$ cat config.mk
export PLATFORM = asap7
export DESIGN_NAME = fetch_unit_flat
export DESIGN_NICKNAME = d
export VERILOG_FILES = /design/src/rtl/fetch_pkg.sv /design/src/rtl/fetch_if.sv /design/src/rtl/sync_fifo.sv /design/src/rtl/fetch_unit.sv /design/src/flat_wrapper.sv
export SDC_FILE = /design/constraint.sdc
export NUM_CORES = 1
export LEC_CHECK = 0
export BUFFER_PORTS_ARGS = -buffer_cell BUFx4_ASAP7_75t_R
export CELL_PAD_IN_SITES_DETAIL_PLACEMENT = 0
export CELL_PAD_IN_SITES_GLOBAL_PLACEMENT = 1
export CORE_MARGIN = 1
export CORE_UTILIZATION = 50
export CORNER = BC
export DETAILED_ROUTE_END_ITERATION = 8
export GPL_TIMING_DRIVEN = 0
export PLACE_DENSITY_LB_ADDON = 0.1
export SLEW_MARGIN = 10
export SYNTH_ARGS = -nofsm -noshare
export SYNTH_HDL_FRONTEND = slang
export SYNTH_HIERARCHICAL = 1
export SYNTH_MINIMUM_KEEP_SIZE = 0
export SYNTH_SLANG_ARGS = --single-unit
$ cat constraint.sdc
# times in ps, capacitances in fF
create_clock -name clk -period 550 [get_ports clk]
set_input_delay 0 -clock clk [delete_from_list [all_inputs] [get_ports clk]]
set_output_delay 0 -clock clk [all_outputs]
set_load 1 [all_outputs]
$ cat src/rtl/fetch_pkg.sv
// Shared types for the instruction-fetch stage.
package fetch_pkg;

    typedef enum logic {
        IDLE,
        REQ
    } fetch_state_t;

endpackage

$ cat src/rtl/fetch_if.sv
// Memory-side and decoder-side buses of the fetch stage.
interface fetch_if #(
    parameter int ADDR_W  = 8,
    parameter int INSTR_W = 16
);

    logic               mem_req;
    logic [ADDR_W-1:0]  mem_addr;
    logic               mem_ack;
    logic [INSTR_W-1:0] mem_data;

    logic               instr_valid;
    logic [INSTR_W-1:0] instr;
    logic [ADDR_W-1:0]  instr_pc;
    logic               instr_ack;

    modport master (
        output mem_req, mem_addr,
        input  mem_ack, mem_data,
        output instr_valid, instr, instr_pc,
        input  instr_ack
    );

    modport slave (
        input  mem_req, mem_addr,
        output mem_ack, mem_data,
        input  instr_valid, instr, instr_pc,
        output instr_ack
    );

endinterface

$ cat src/rtl/sync_fifo.sv
// Prefetch queue: power-of-two ring buffer with flush.
module sync_fifo #(
    parameter int WIDTH = 24,
    parameter int DEPTH = 4,
    localparam int CW = $clog2(DEPTH + 1),
    localparam int PW = $clog2(DEPTH)
) (
    input  logic             clk,
    input  logic             rst_n,
    input  logic             flush,
    input  logic             push,
    input  logic             pop,
    input  logic [WIDTH-1:0] data,
    output logic [WIDTH-1:0] head,
    output logic [CW-1:0]    count
);

    logic [WIDTH-1:0] mem [DEPTH];
    logic [PW-1:0]    wr;
    logic [PW-1:0]    rd;

    always_ff @(posedge clk) begin
        if (!rst_n) begin
            wr    <= '0;
            rd    <= '0;
            count <= '0;
            for (int i = 0; i < DEPTH; i++) begin
                mem[i] <= '0;
            end
        end else if (flush) begin
            wr    <= '0;
            rd    <= '0;
            count <= '0;
        end else begin
            if (push) begin
                mem[wr] <= data;
                wr      <= wr + 1'b1;
            end
            if (pop) begin
                rd <= rd + 1'b1;
            end
            count <= count + CW'(push) - CW'(pop);
        end
    end

    assign head = mem[rd];

endmodule

$ cat src/rtl/fetch_unit.sv
// Fetch stage: PC sequencing, memory request FSM and prefetch queue.
module fetch_unit
    import fetch_pkg::*;
#(
    parameter int              ADDR_W   = 8,
    parameter int              INSTR_W  = 16,
    parameter int              DEPTH    = 4,
    parameter logic [ADDR_W-1:0] RESET_PC = '0,
    localparam int CW = $clog2(DEPTH + 1)
) (
    input  logic              clk,
    input  logic              rst_n,
    input  logic              en,
    input  logic              redirect,
    input  logic [ADDR_W-1:0] redirect_pc,
    fetch_if.master           bus,
    output logic [CW-1:0]     count
);

    fetch_state_t              state;
    fetch_state_t              state_next;
    logic [ADDR_W-1:0]         pc;
    logic                      push;
    logic                      pop;
    logic [CW-1:0]             count_next;
    logic                      issue_ok;
    logic [INSTR_W+ADDR_W-1:0] head;

    always_comb begin
        push       = (state == REQ) && bus.mem_ack && !redirect;
        pop        = bus.instr_ack && (count != '0) && !redirect;
        count_next = count + CW'(push) - CW'(pop);
        issue_ok   = en && !redirect && (count_next < CW'(DEPTH));
    end

    always_ff @(posedge clk) begin
        if (!rst_n) begin
            state <= IDLE;
        end else begin
            state <= state_next;
        end
    end

    // A redirect aborts any open request; otherwise REQ only ends on ack.
    always_comb begin
        state_next = state;
        unique case (1'b1)
            redirect:                     state_next = IDLE;
            (state == IDLE) && issue_ok:  state_next = REQ;
            push && !issue_ok:            state_next = IDLE;
            default:                      state_next = state;
        endcase
    end

    always_ff @(posedge clk) begin
        if (!rst_n) begin
            pc <= RESET_PC;
        end else if (redirect) begin
            pc <= redirect_pc;
        end else if (push) begin
            pc <= pc + 1'b1;
        end
    end

    always_comb begin
        bus.mem_req     = (state == REQ);
        bus.mem_addr    = pc;
        bus.instr_valid = (count != '0);
        {bus.instr, bus.instr_pc} = head;
    end

    sync_fifo #(
        .WIDTH (INSTR_W + ADDR_W),
        .DEPTH (DEPTH)
    ) u_fifo (
        .clk   (clk),
        .rst_n (rst_n),
        .flush (redirect),
        .push  (push),
        .pop   (pop),
        .data  ({bus.mem_data, pc}),
        .head  (head),
        .count (count)
    );

endmodule

$ cat src/flat_wrapper.sv
// flat-port wrapper written by rule: the top's interface ports become plain ports
module fetch_unit_flat import fetch_pkg::*;
#(
    parameter int              ADDR_W   = 8,
    parameter int              INSTR_W  = 16,
    parameter int              DEPTH    = 4,
    parameter logic [ADDR_W-1:0] RESET_PC = '0,
    localparam int CW = $clog2(DEPTH + 1)
)
  (clk, rst_n, en, redirect, redirect_pc, count, bus_mem_req, bus_mem_addr, bus_mem_ack, bus_mem_data, bus_instr_valid, bus_instr, bus_instr_pc, bus_instr_ack);
  fetch_if #(.ADDR_W(ADDR_W), .INSTR_W(INSTR_W)) bus_i ();
  input  logic clk;
  input  logic rst_n;
  input  logic en;
  input  logic redirect;
  input  logic [ADDR_W-1:0] redirect_pc;
  output logic [CW-1:0] count;
  output wire logic [$bits(bus_i.mem_req)-1:0] bus_mem_req;
  output wire logic [$bits(bus_i.mem_addr)-1:0] bus_mem_addr;
  input wire logic [$bits(bus_i.mem_ack)-1:0] bus_mem_ack;
  input wire logic [$bits(bus_i.mem_data)-1:0] bus_mem_data;
  output wire logic [$bits(bus_i.instr_valid)-1:0] bus_instr_valid;
  output wire logic [$bits(bus_i.instr)-1:0] bus_instr;
  output wire logic [$bits(bus_i.instr_pc)-1:0] bus_instr_pc;
  input wire logic [$bits(bus_i.instr_ack)-1:0] bus_instr_ack;
  assign bus_mem_req = bus_i.mem_req;
  assign bus_mem_addr = bus_i.mem_addr;
  assign bus_i.mem_ack = bus_mem_ack;
  assign bus_i.mem_data = bus_mem_data;
  assign bus_instr_valid = bus_i.instr_valid;
  assign bus_instr = bus_i.instr;
  assign bus_instr_pc = bus_i.instr_pc;
  assign bus_i.instr_ack = bus_instr_ack;
  fetch_unit #(.ADDR_W(ADDR_W), .INSTR_W(INSTR_W), .DEPTH(DEPTH), .RESET_PC(RESET_PC)) u_core (.clk(clk), .rst_n(rst_n), .en(en), .redirect(redirect), .redirect_pc(redirect_pc), .bus(bus_i), .count(count));
endmodule
# Yosys cells after proc, flatten, opt, wreduce, memory -nomap -nowiden
# Memories as Yosys holds them, arrays and structs flattened. A register that Yosys moved wholly into a read port is not among the register bits.
# Index checks and enable logic that the tools add are counted.
# op_classes
n_addsub,5
n_lt_le_gt_ge,1
mux,13
bitwise_logic,2
reduce_logical,16
# ops
operator,count
24-bit 2-to-1 mux,1
24-bit OR reduction,1
8-bit 2-to-1 mux,2
"8-bit by 1-bit adder with 8-bit output, second input constant",1
1-bit logical AND,8
1-bit 2-to-1 mux,6
2-bit 2-to-1 mux,3
"2-bit by 1-bit adder with 2-bit output, second input constant",2
2-bit nonzero test,2
2-bit OR reduction,2
3-bit by 1-bit adder with 3-bit output,1
"3-bit < comparator, second input constant",1
3-bit nonzero test,1
3-bit by 1-bit subtractor with 3-bit output,1
1-bit zero test,2
1-bit NOT,2
1-bit case mux with 2 select lines,1
# word_totals
ff_bits,16
ramBits,96
inputBits,30
mem_count,1
# memory_table
name,words,word_bits,read_ports,rd_clocked_by_memory_dff,wr,line,rtl
u_core.u_fifo.mem,4,24,1,1,4,sync_fifo.sv:18,logic [WIDTH-1:0] mem [DEPTH];

# Logic depth before layout (Yosys ltp)
# Gate-level depths: netlist (run 1).
# depth
ltp_word,10
ltp_mapped,9
mapped_depth_nobuf,9

# Cells and area by module
# Netlist (run 1), hierarchy kept.
# by_module_without_submodules
mod,n_inst,cells_per_inst,area_each_um2,seq_area_each_um2
sync_fifo,1,552,69.299,30.618
fetch_unit,1,72,8.398,2.624

# Worst setup path after synthesis (run 1)
# No wires, ideal clock.
# synth_path
path_kind,reg-to-reg
start,register u_core.u_fifo.count[1]
end,register u_core.u_fifo.count[2]
setup_ps,15.0
t_arrival_ps,228.2
required_time_ps,535.0
path_slack_ps,306.8
path_stages_with_launch,10
path_buffers,0
path_cell_list,DFFHQNx1 INVx1 OR3x1 AND3x1 XNOR2x2 OR2x2 FAx1 XNOR2x2 XNOR2x2 AND2x2
# synth_via
elab_chain_cells,4
elab_cells_between_ends,5
cone_classes,2 x add/sub; 3 x reduce/logical
# synth_rtl
element,line,rtl
start: declaration,sync_fifo.sv:15,output logic [CW-1:0] count
start signal: assignment,sync_fifo.sv:42,count <= count + CW'(push) - CW'(pop);
3-bit nonzero test,--,
net bus_instr_valid,flat_wrapper.sv:22,output wire logic [$bits(bus_i.instr_valid)-1:0] bus_instr_valid;
1-bit logical AND (2 in series),fetch_unit.sv:31,pop = bus.instr_ack && (count != '0) && !redirect;
net u_core.pop,fetch_unit.sv:24,logic pop;
3-bit by 1-bit subtractor with 3-bit output,sync_fifo.sv:42,
# The timed path passes the listed nets, and every way through them passes these cells.
# A chain may end at the register's enable or synchronous reset.

# Worst setup path in the final report (run 1)
# layout_path
start,register u_core.u_fifo.count[1]
end,register u_core.u_fifo.count[2]
# layout_via
elab_chain_cells,4
elab_cells_between_ends,5
cone_classes,2 x add/sub; 3 x reduce/logical
# layout_rtl
element,line
3-bit nonzero test,fetch_unit.sv:31
1-bit logical AND (2 in series),fetch_unit.sv:31
net u_core.pop,fetch_unit.sv:24
3-bit by 1-bit subtractor with 3-bit output,sync_fifo.sv:42
# The timed path passes the listed nets, and every way through them passes these cells.

==> impl_metrics.tcl, run 1 <==
set metrics [dict create \
    rsz0062_at_grt "no" \
    slowest_delay_ps 40 \
    cpMostUsedCell "XNOR2x2" \
    clockBufferDepth 2 \
    avgRoutedWirePerCell_um 1.99 \
    period_share_pct 44.4 \
    async_flop_share_pct 0 \
    power_density_nw_per_um2 7790 \
    dp_hpwl_um 1220 \
    grt_pass1_wl_um 2950 \
    crit_type "flop to flop" \
    gr-total-overflow 0 \
    drv_slew 0 \
    worstPathRequired_ps 606 \
    layout_min_cycle_time_ps 244 \
    synth_cell_types 34 \
    synth_common_cells "INVx1, DFFHQNx1, AO32x1" \
    clk_latency_ps 61 \
    m2Wirelength_um 678 \
    root_buffer "BUFx4" \
    leakage_nw 72.3 \
    fin_nets 862 \
    synth_top_area_share_pct 42.8 \
    die_h_um 14.5 \
    cts_buffers 17 \
    synth_area_um2 77.7 \
    dieArea_um2 209 \
    drc 0 \
    grt_max_degree 17 \
    start_kind "flop" \
    fin_worst_skew_ps 3.50 \
    track_usage_pct 11.1 \
    die_x_um 14.5 \
    worst-slew-pin-transition_ps 50.4 \
    drt_wl_total_um 1860 \
    antennaDiodeCount 0 \
    cap_viol_max_count 0 \
    fmax_mhz 4100 \
    gp_congestion 0.539 \
    syn_nets 655 \
    hold_viol_final 0 \
    core_um2 151 \
    setup_tns_ps 0 \
    rrSetupSlack_ps 306 \
    cts_setup_buffers 0 \
    syn_avg_cell_area_um2 0.125 \
    cp-end-kind "flop" \
    synthTopCellsByArea "DFFHQNx1, AO32x1, INVx1, AO21x1, AND3x1" \
    h-tree-depth 4 \
    cts_num_sinks 114 \
    cp.arrival_ps 300 \
    first_global_vias 6168 \
    num_vias 6406 \
    yosys_most_used_dff "DFFHQNx1" \
    portBuffers 66 \
    drive_gt1_share_pct 45.0 \
    rows 45 \
    dp_slack_ps 300 \
    firstDrtPassIters 4 \
    vias_per_cell 6.86 \
    wl_m4_um 208 \
    cp_cell_sequence "INVx1, OR3x1, AND3x1, XNOR2x2, OR2x2, FAx1, XNOR2x2, XNOR2x2, AND2x2" \
    fin_util_pct 67.5 \
    setup_viol 0 \
    cts_tree "done" \
    slew_headroom_pct 84.3 \
    wl_m3_um 939 \
    synthCells 624 \
    yosysTopAreaCell "DFFHQNx1" \
    ctsHoldBuffers 121 \
    hold_class "primary input to flop" \
    cpMaxStageDelayCell "DFFHQNx1" \
    yosys.cell_count.top_type "INVx1" \
    initial_core_util_pct 51.5 \
    ys_ff_latch 114 \
    ant_nets 0 \
    vdd_drop_max_uv 2630 \
    layout_setup_ws_ps 306 \
    yosysWarnings 34 \
    ioPinCount 67 \
    design_area_um2 102 \
    postPlaceCellArea_um2 87.1 \
    hold_ws_ps 3.50 \
    yosysSeqAreaShare_pct 42.8 \
    status "completed" \
    cts.repair.resized 0 \
    clk_pin_slew_worst_paths_ps 12 \
    drtIter0Drc 192 \
    cp_max_fo 6 \
    area_growth_pct 31.1 \
]
sequential cells by signal (all words and copies together), names as in the netlist, named ones only:
register / count
u_core/u_fifo/count: 3
u_core/u_fifo/wr: 2
u_core/u_fifo/mem: 96
u_core/bus.mem_addr: 8
u_core/u_fifo/rd: 2
u_core/bus.mem_req: 1
cell type report:
type                    count  area (µm²)
well taps                  90        2.62
flip-flops and latches    114        33.2
repair buffers            188        15.6
multi-input cells         347        35.3
clock buffers              28        5.58
fillers                   780        49.0
clock inverters             4       0.321
inverters                 118        5.26
plain buffers              45        3.92
cell usage in the layout (no fill, tap or decap), types with 5 or more instances in the layout:
cell      Yosys  final
AO32x2        7      7
NOR2x1       25     25
AO21x1       55     55
BUFx10        0     16
BUFx3         9      9
BUFx2        29    155
OR3x1         8      8
AO21x2       21     21
INVx1       115    115
BUFx4         0     67
AND2x2       35     35
OAI21x1       5      5
NAND2x1      29     29
OA21x2        6      6
DFFHQNx1    114    114
AND3x1       37     37
AO32x1       68     68
XNOR2x2       8      8
BUFx6f        7      7
OA211x2      24     24
per-stage QoR:
step / instances / total power, W
6_report: 934 / 0.000794
5_1_grt: 934 / 0.000810
4_1_cts: 933 / 0.000795
3_5_place_dp: 780 / 0.000364
3_3_place_gp: 780 / 0.000364
2_1_floorplan: 624 / 0.000346
metal layers:
layer	part of all wire [%]	up-vias	GRT usage, %
M1	-	2557	-
M2	36	3405	24.6
M3	50	404	22.9
M4	11	40	3.81
M5	1.8	0	2.30
M6	0	0	0
M7	0	-	0
critical path, delay by kind of cell (launching register included):
family                   cells  cell delay [ps]
XOR/XNOR                     3               78
AND/OR/NAND/NOR              4               77
flip-flops                   1               40
buffers and inverters        1               25
adder cells (fa/ha/maj)      1               16
power by group:
group	total, W	switching, W	internal, W
clock network	0.000422	0.000137	0.000286
registers	0.000318	0.00000194	0.000316
logic	0.0000536	0.0000230	0.0000306
total	0.000794	0.000161	0.000632
path summary, 6_finish.rpt:
kind | start | to | depth (start not counted)
hold reg to reg | u_core/u_fifo/mem[0][0]$_SDFFCE_PN0P_ | u_core/u_fifo/mem[0][0]$_SDFFCE_PN0P_ | 2
setup reg to reg | u_core/u_fifo/count[1]$_SDFF_PP0_ | u_core/u_fifo/count[2]$_SDFF_PP0_ | 9
setup / recovery | u_core/u_fifo/count[1]$_SDFF_PP0_ | u_core/u_fifo/count[2]$_SDFF_PP0_ | 9
hold / removal | redirect | u_core/u_fifo/mem[1][2]$_SDFFCE_PN0P_ | 4
kinds of logic after synthesis:
| logic type | synth area share [%] |
|---|---|
| compound gates | 25.5 |
| xor+xnor | 2.08 |
| fa+ha+maj | 0.263 |
| buf+inv | 11.8 |
| flops | 42.8 |
| simple gates | 17.6 |
(Power assumes the default switching activity.)
==> run 2: changes to the inputs <==
--- a/config.mk
+++ b/config.mk
@@ -5,11 +5,12 @@
 export SDC_FILE = /design/constraint.sdc
 export NUM_CORES = 1
 export LEC_CHECK = 0
+export ABC_AREA = 1
 export BUFFER_PORTS_ARGS = -buffer_cell BUFx4_ASAP7_75t_R
 export CELL_PAD_IN_SITES_DETAIL_PLACEMENT = 0
 export CELL_PAD_IN_SITES_GLOBAL_PLACEMENT = 1
 export CORE_MARGIN = 1
-export CORE_UTILIZATION = 50
+export CORE_UTILIZATION = 43
 export CORNER = BC
 export DETAILED_ROUTE_END_ITERATION = 8
 export GPL_TIMING_DRIVEN = 0
==> constraint.sdc (replaced) <==
# times in ps, capacitances in fF
create_clock -name clk -period 210 [get_ports clk]
set_input_delay 0 -clock clk [delete_from_list [all_inputs] [get_ports clk]]
set_output_delay 0 -clock clk [all_outputs]
set_load 1 [all_outputs]
==> run 2 against run 1 <==
The flow now finishes with violations (negative setup slack). Synthesized cell count is 11% higher. Cell count up 9.1%. Sequential cell count is the same. First-iteration DRC count down 55%.
==> impl_metrics.tcl, run 2 <==
set metrics [dict create \
    cap_viol_max_count 0 \
    worstPathRequired_ps 263 \
    ant_nets 0 \
    fin_worst_skew_ps 2.97 \
    drt_wl_total_um 2120 \
    slowest_delay_ps 42 \
    die_h_um 16.6 \
    grt_max_degree 18 \
    avgRoutedWirePerCell_um 2.08 \
    dp_hpwl_um 1390 \
    drv_slew 0 \
    regMostFlops "u_core/u_fifo/mem" \
    cp_cell_sequence "INVx2, INVx1, AND2x2, NOR2x2, AND2x4, XNOR2x2, OR2x2, FAx1, AND3x1" \
    ioPinCount 67 \
    reg2regPathDepth 9 \
    root_buffer "BUFx4" \
    fmax_mhz 4760 \
    cpMaxStageDelayCell "DFFHQNx1" \
    portBuffers 66 \
    layout_setup_ws_ps -0.179 \
    gr-total-overflow 0 \
    yosys.cell_count.top_type "DFFHQNx1" \
    cp_max_fo 2 \
    synth_comb_area_leader "simple AND/OR/NAND/NOR gates" \
    fin_util_pct 57.2 \
    syn_avg_cell_area_um2 0.132 \
    drtIter0Drc 86 \
    violations "negative setup slack" \
    start_kind "flop" \
    clk_pin_slew_worst_paths_ps 11 \
    synth_xor_area_share_pct 1.24 \
    period_share_pct 100 \
    die_x_um 16.6 \
    num_vias 6648 \
    fin_nets 931 \
    gp_congestion 0.546 \
    async_flop_share_pct 0 \
    synth_cell_types 32 \
    highest_layer "M5" \
    synth_compound_area_share_pct 26.2 \
    layout_min_cycle_time_ps 210 \
    synth_top_area_share_pct 36.3 \
    layout_commonest_cell "DFFHQNx1" \
    dp_slack_ps -16.2 \
    rows 53 \
    cp.depth 9 \
    vias_per_cell 6.52 \
    initial_core_util_pct 44.1 \
    yosysTopAreaCell "DFFHQNx1" \
    syn_nets 723 \
    largest_reg_flops 96 \
    drive_gt1_share_pct 34.8 \
    synth_adder_area_share_pct 0.223 \
    cp-end-kind "flop" \
    h-tree-depth 4 \
    drc 0 \
    cts_num_sinks 114 \
    crit_buf_inv 2 \
    synthCells 692 \
    yosysSeqAreaShare_pct 36.3 \
    grt_pass1_wl_um 3230 \
    yosysWarnings 34 \
    m2Wirelength_um 937 \
    layout_common_cells "DFFHQNx1, BUFx2, AO21x1" \
    synth_common_cells "DFFHQNx1, AO21x1, OAI21x1" \
    critPathTopFamily "simple AND/OR/NAND/NOR gates" \
    wl_m3_um 1010 \
    cts_buffers 17 \
    status "finished with violations" \
    firstDrtPassIters 4 \
    antennaDiodeCount 0 \
    cts_tree "done" \
    area_growth_pct 29.8 \
    wl_m4_um 121 \
    first_global_vias 6491 \
    hold_class "primary input to flop" \
    hold_depth 6 \
    crit_type "flop to flop" \
    rsz0062_at_grt "yes" \
    track_usage_pct 9.30 \
    synth-simple-area-share_pct 26.7 \
    yosys_most_used_dff "DFFHQNx1" \
    cp.arrival_ps 264 \
    vdd_drop_max_uv 6680 \
    synth_area_um2 91.7 \
    core_um2 208 \
    worst-slew-pin-transition_ps 61.3 \
    hold_viol_final 0 \
    clk_latency_ps 61 \
    dieArea_um2 276 \
    clockBufferDepth 2 \
    leakage_nw 81.8 \
    slew_headroom_pct 80.8 \
    power_density_nw_per_um2 18000 \
    setup_viol 1 \
    synthTopCellsByArea "DFFHQNx1, OAI21x1, NAND3x1, AO21x1, NAND2x1" \
    ys_ff_latch 114 \
]
-- run 2: changes by cell type in the layout (fill, tap and decap cells not counted), moves of 23 or more --
cell / before / now
INVx1: 115 / 68
AND3x1: 37 / 6
OAI21x1: 5 / 101
NAND3x1: 1 / 73
NAND2x1: 29 / 80
BUFx4f: 1 / 28
AO21x1: 55 / 102
AND2x2: 35 / 8
OA211x2: 24 / 0
BUFx2: 155 / 111
AO32x1: 68 / 0
BUFx4: 67 / 44
-- run 2: cells by family (layout without fill, tap and decap cells) --
family,after synthesis,in the layout
simple gates,210,210
flops,114,114
buf+inv,131,352
fa+ha+maj,1,1
xor+xnor,7,7
compound gates,229,229
-- run 2: metrics by stage --
stage / instance area (µm²) / TNS (ps) / cells / total power (W) / hold WS, ps
floorplan: 91.8 / -13.3 / 692 / 0.000948 / 0.233
global placement: 102 / -989 / 864 / 0.000999 / 22.3
detailed placement: 102 / -1198 / 864 / 0.000999 / 22.5
CTS: 116 / -58.8 / 1000 / 0.00214 / 0.0974
global route: 119 / -109 / 1019 / 0.00218 / -0.0622
finish: 119 / -0.179 / 1019 / 0.00214 / 2.92
-- run 2: what timing repair did --
| item | 4_1_cts | 5_1_grt |
|---|---|---|
| resized for setup | 29 | 51 |
| pin swaps | 7 | 29 |
| hold buffers | 95 | 3 |
| hold endpoints to repair | 95 | 4 |
| cloned | 0 | 4 |
| setup buffers | 11 | 12 |
| endpoints found under the setup margin | 118 | 48 |
-- run 2: per-layer routing --
metal / vias to the layer above / GRT usage [%]
M1: 2688 / -
M2: 3680 / 21.9
M3: 235 / 18.5
M4: 45 / 2.34
M5: 0 / 2.49
M6: 0 / 0
M7: - / 0
-- run 2: tightest hold or removal path, cell delays in order --
cell	delay, ps
BUFx2	10
BUFx2	12
BUFx4	17
BUFx2	16
NAND3x1	14
OAI21x1	6
-- run 2: where the power goes --
part	switching (W)	leakage (nW)	total [W]	internal, W
clock	0.000363	5.53	0.00111	0.000752
combinational	0.0000921	57.4	0.000185	0.0000932
sequential	0.00000616	18.9	0.000835	0.000829
-- run 2: final cells by class --
type                            count  area, µm²
Clock buffer                       28       5.63
Inverter                           81       3.82
Clock inverter                      4      0.292
Buffer                             48       5.95
Multi-Input combinational cell    447       49.9
Fill cell                        1090       88.9
Tap cell                          106       3.09
Timing Repair Buffer              191       17.0
Sequential cell                   114       33.3
-- run 2: path summary, 6_finish.rpt --
path / start / to / slack [ps]
hold / removal: bus_mem_data[7] / u_core/u_fifo/mem[0][15]$_SDFFCE_PN0P_ / 3
setup / recovery: u_core/u_fifo/count[0]$_SDFF_PP0_ / u_core/u_fifo/count[1]$_SDFF_PP0_ / -0.2
hold reg to reg: u_core/u_fifo/mem[0][10]$_SDFFCE_PN0P_ / u_core/u_fifo/mem[0][10]$_SDFFCE_PN0P_ / 35
setup reg to reg: u_core/u_fifo/count[0]$_SDFF_PP0_ / u_core/u_fifo/count[1]$_SDFF_PP0_ / -0.2
==> run 3: changes to the inputs <==
==> constraint.sdc (replaced) <==
# times in ps, capacitances in fF
create_clock -name clk -period 180 [get_ports clk]
set_input_delay 0 -clock clk [delete_from_list [all_inputs] [get_ports clk]]
set_output_delay 0 -clock clk [all_outputs]
set_load 1 [all_outputs]
==> run 3 against run 2 <==
The flow still finishes with violations (negative setup slack). Core utilization increased by 6.6 points. Sequential cell count unchanged. Via count increased by 1.7%. Clock power increased by 44%. Critical path depth decreased by 3. Setup slack got worse by 35 ps. Hold slack improved by 1.5 ps. Cell count increased by 2.0%. Sequential share of layout area decreased by 2.9 points. Total power increased by 32%. Die area unchanged. Largest cell class unchanged. Highest routed layer unchanged.
==> impl_metrics.tcl, run 3 (synthesized netlist as in run 2, its figures left out) <==
set metrics [dict create \
    power_frac_comb_pct 9.0 \
    critPathTopFamily "flip-flops" \
    drt_wl_total_um 2150 \
    cp-end-kind "primary output" \
    cp.arrival_ps 215 \
    cts_buffers 17 \
    antennaDiodeCount 0 \
    violations "negative setup slack" \
    clk_pin_slew_worst_paths_ps 11 \
    grt_max_degree 17 \
    root_buffer "BUFx4" \
    fin_worst_skew_ps 3.66 \
    initial_core_util_pct 44.1 \
    area_growth_pct 44.8 \
    fin_nets 951 \
    vdd_drop_max_uv 7760 \
    core_um2 208 \
    portBuffers 66 \
    postPlaceCellArea_um2 109 \
    h-tree-depth 4 \
    vias_per_cell 6.51 \
    period_share_pct 119 \
    slowest_delay_ps 54 \
    cpMostUsedCell "AO21x1" \
    die_x_um 16.6 \
    largest_reg_flops 96 \
    num_vias 6764 \
    design_area_um2 133 \
    regMostFlops "u_core/u_fifo/mem" \
    rsz0062_at_grt "yes" \
    hold_ws_ps 4.44 \
    setup_viol 46 \
    drv_slew 0 \
    ant_nets 0 \
    track_usage_pct 9.60 \
    clockBufferDepth 2 \
    cts_num_sinks 114 \
    gr-total-overflow 0 \
    die_h_um 16.6 \
    crit_buf_inv 3 \
    fill_cells 1023 \
    rows 53 \
    cp_max_fo 7 \
    drc 0 \
    hold_viol_final 0 \
    power_density_nw_per_um2 21300 \
    firstDrtPassIters 3 \
    slew_headroom_pct 63.0 \
    crit_type "flop to primary output" \
    grt_use_m2_pct 21.7 \
    status "finished with violations" \
    first_global_vias 6676 \
    cts_tree "done" \
    grt_pass1_wl_um 3350 \
    ioPinCount 67 \
    seqPwrFrac_pct 34.5 \
    drive_gt1_share_pct 44.4 \
    top_usage_layer "M2" \
    dp_hpwl_um 1420 \
    clockPowerShare_pct 56.5 \
    layout_setup_ws_ps -34.9 \
    hold_class "primary input to flop" \
    cpMaxStageDelayCell "DFFHQNx2" \
    worstPathRequired_ps 180 \
    swShare_pct 21.0 \
    layout_common_cells "DFFHQNx1, AO21x1, OAI21x1" \
    drtIter0Drc 86 \
    fmax_mhz 4650 \
    setup_tns_ps -796 \
    clk_latency_ps 62 \
    gp_congestion 0.551 \
    avgRoutedWirePerCell_um 2.07 \
    gr-usage-m4_pct 2.81 \
    p_sw_w 0.000592 \
    p_int_w 0.00223 \
    layout_min_cycle_time_ps 215 \
    worst-slew-pin-transition_ps 118 \
    cp_cell_sequence "INVx3, BUFx3, AO21x1, AO21x1, NAND2x1, BUFx4" \
    layout_commonest_cell "DFFHQNx1" \
    start_kind "flop" \
    cap_viol_max_count 0 \
    dieArea_um2 276 \
    leakage_nw 95.8 \
    use_m3_pct 19.8 \
]
==> run 3: changes by cell type in the layout (fill, tap and decap cells not counted), moves of 3 or more <==
cell / change
NAND3x1: -48
NAND3x2: +48
NOR2x1: -22
NOR2x2: +22
BUFx3: +18
BUFx2: -16
BUFx12f: +15
INVx1: -6
INVx2: +6
BUFx24: +5
BUFx6f: -3
==> run 3: repair_timing <==
item	CTS	global route
hold endpoints to repair	94	0
pin swaps	11	27
cloned	8	5
resized for setup	91	44
endpoints found under the setup margin	128	125
setup buffers	24	19
hold buffers	91	0
==> run 3: layer usage <==
metal  vias to the layer above  wire, µm  part of all wire (%)
M5                           0        38                   1.8
M7                           -         0                     0
M3                         239      1090                    51
M2                        3791       896                    42
M1                        2690         -                     -
M6                           0         0                     0
M4                          44       126                   5.9
==> run 3: worst paths after layout <==
check,endpoint,from,cells past startpoint,slack [ps]
max reg2reg,u_core/u_fifo/count[1]$_SDFF_PP0_,u_core/u_fifo/count[0]$_SDFF_PP0_,9,-26
max,bus_instr_pc[2],flop,6,-35
min,u_core/u_fifo/mem[0][11]$_SDFFCE_PN0P_,bus_mem_data[3],6,4
min reg2reg,u_core/u_fifo/mem[2][10]$_SDFFCE_PN0P_,u_core/u_fifo/mem[2][10]$_SDFFCE_PN0P_,1,35
==> run 3: final cells by class <==
type / count / area (µm²) / share of cell area [%]
Multi-Input combinational cell: 447 / 57.6 / 43.4
Sequential cell: 114 / 33.3 / 25.1
Timing Repair Buffer: 213 / 20.3 / 15.3
Buffer: 46 / 7.17 / 5.41
Clock buffer: 28 / 7.04 / 5.31
Inverter: 81 / 3.95 / 2.98
Tap cell: 106 / 3.09 / 2.33
Clock inverter: 4 / 0.321 / 0.242
==> run 3: stage by stage <==
stage	std cells	util, %	setup slack, ps	total power (W)
floorplan	692	-	-38.4	0.00112
global placement	864	52.7	-45.8	0.00118
detailed placement	864	52.7	-46.4	0.00118
CTS	1017	62.0	-32.9	0.00282
global route	1039	63.8	-40.1	0.00288
finish	1039	63.8	-34.9	0.00283
==> run 3: worst reg2reg max path, stage by stage (launching register included) <==
cell	delay [ps]
DFFHQNx1	45
INVx2	12
INVx2	7
AND2x4	16
NOR2x2	8
AND2x4	15
XNOR2x2	25
OR2x2	19
FAx1	29
AND3x1	22
==> run 3: power groups by stage <==
stage          clock [W]  sequential, W  combinational [W]
2_1_floorplan          0        0.00100           0.000115
3_3_place_gp           0        0.00100           0.000178
3_5_place_dp           0        0.00100           0.000180
4_1_cts          0.00160       0.000974           0.000242
5_1_grt          0.00164       0.000974           0.000264
6_report         0.00160       0.000974           0.000255
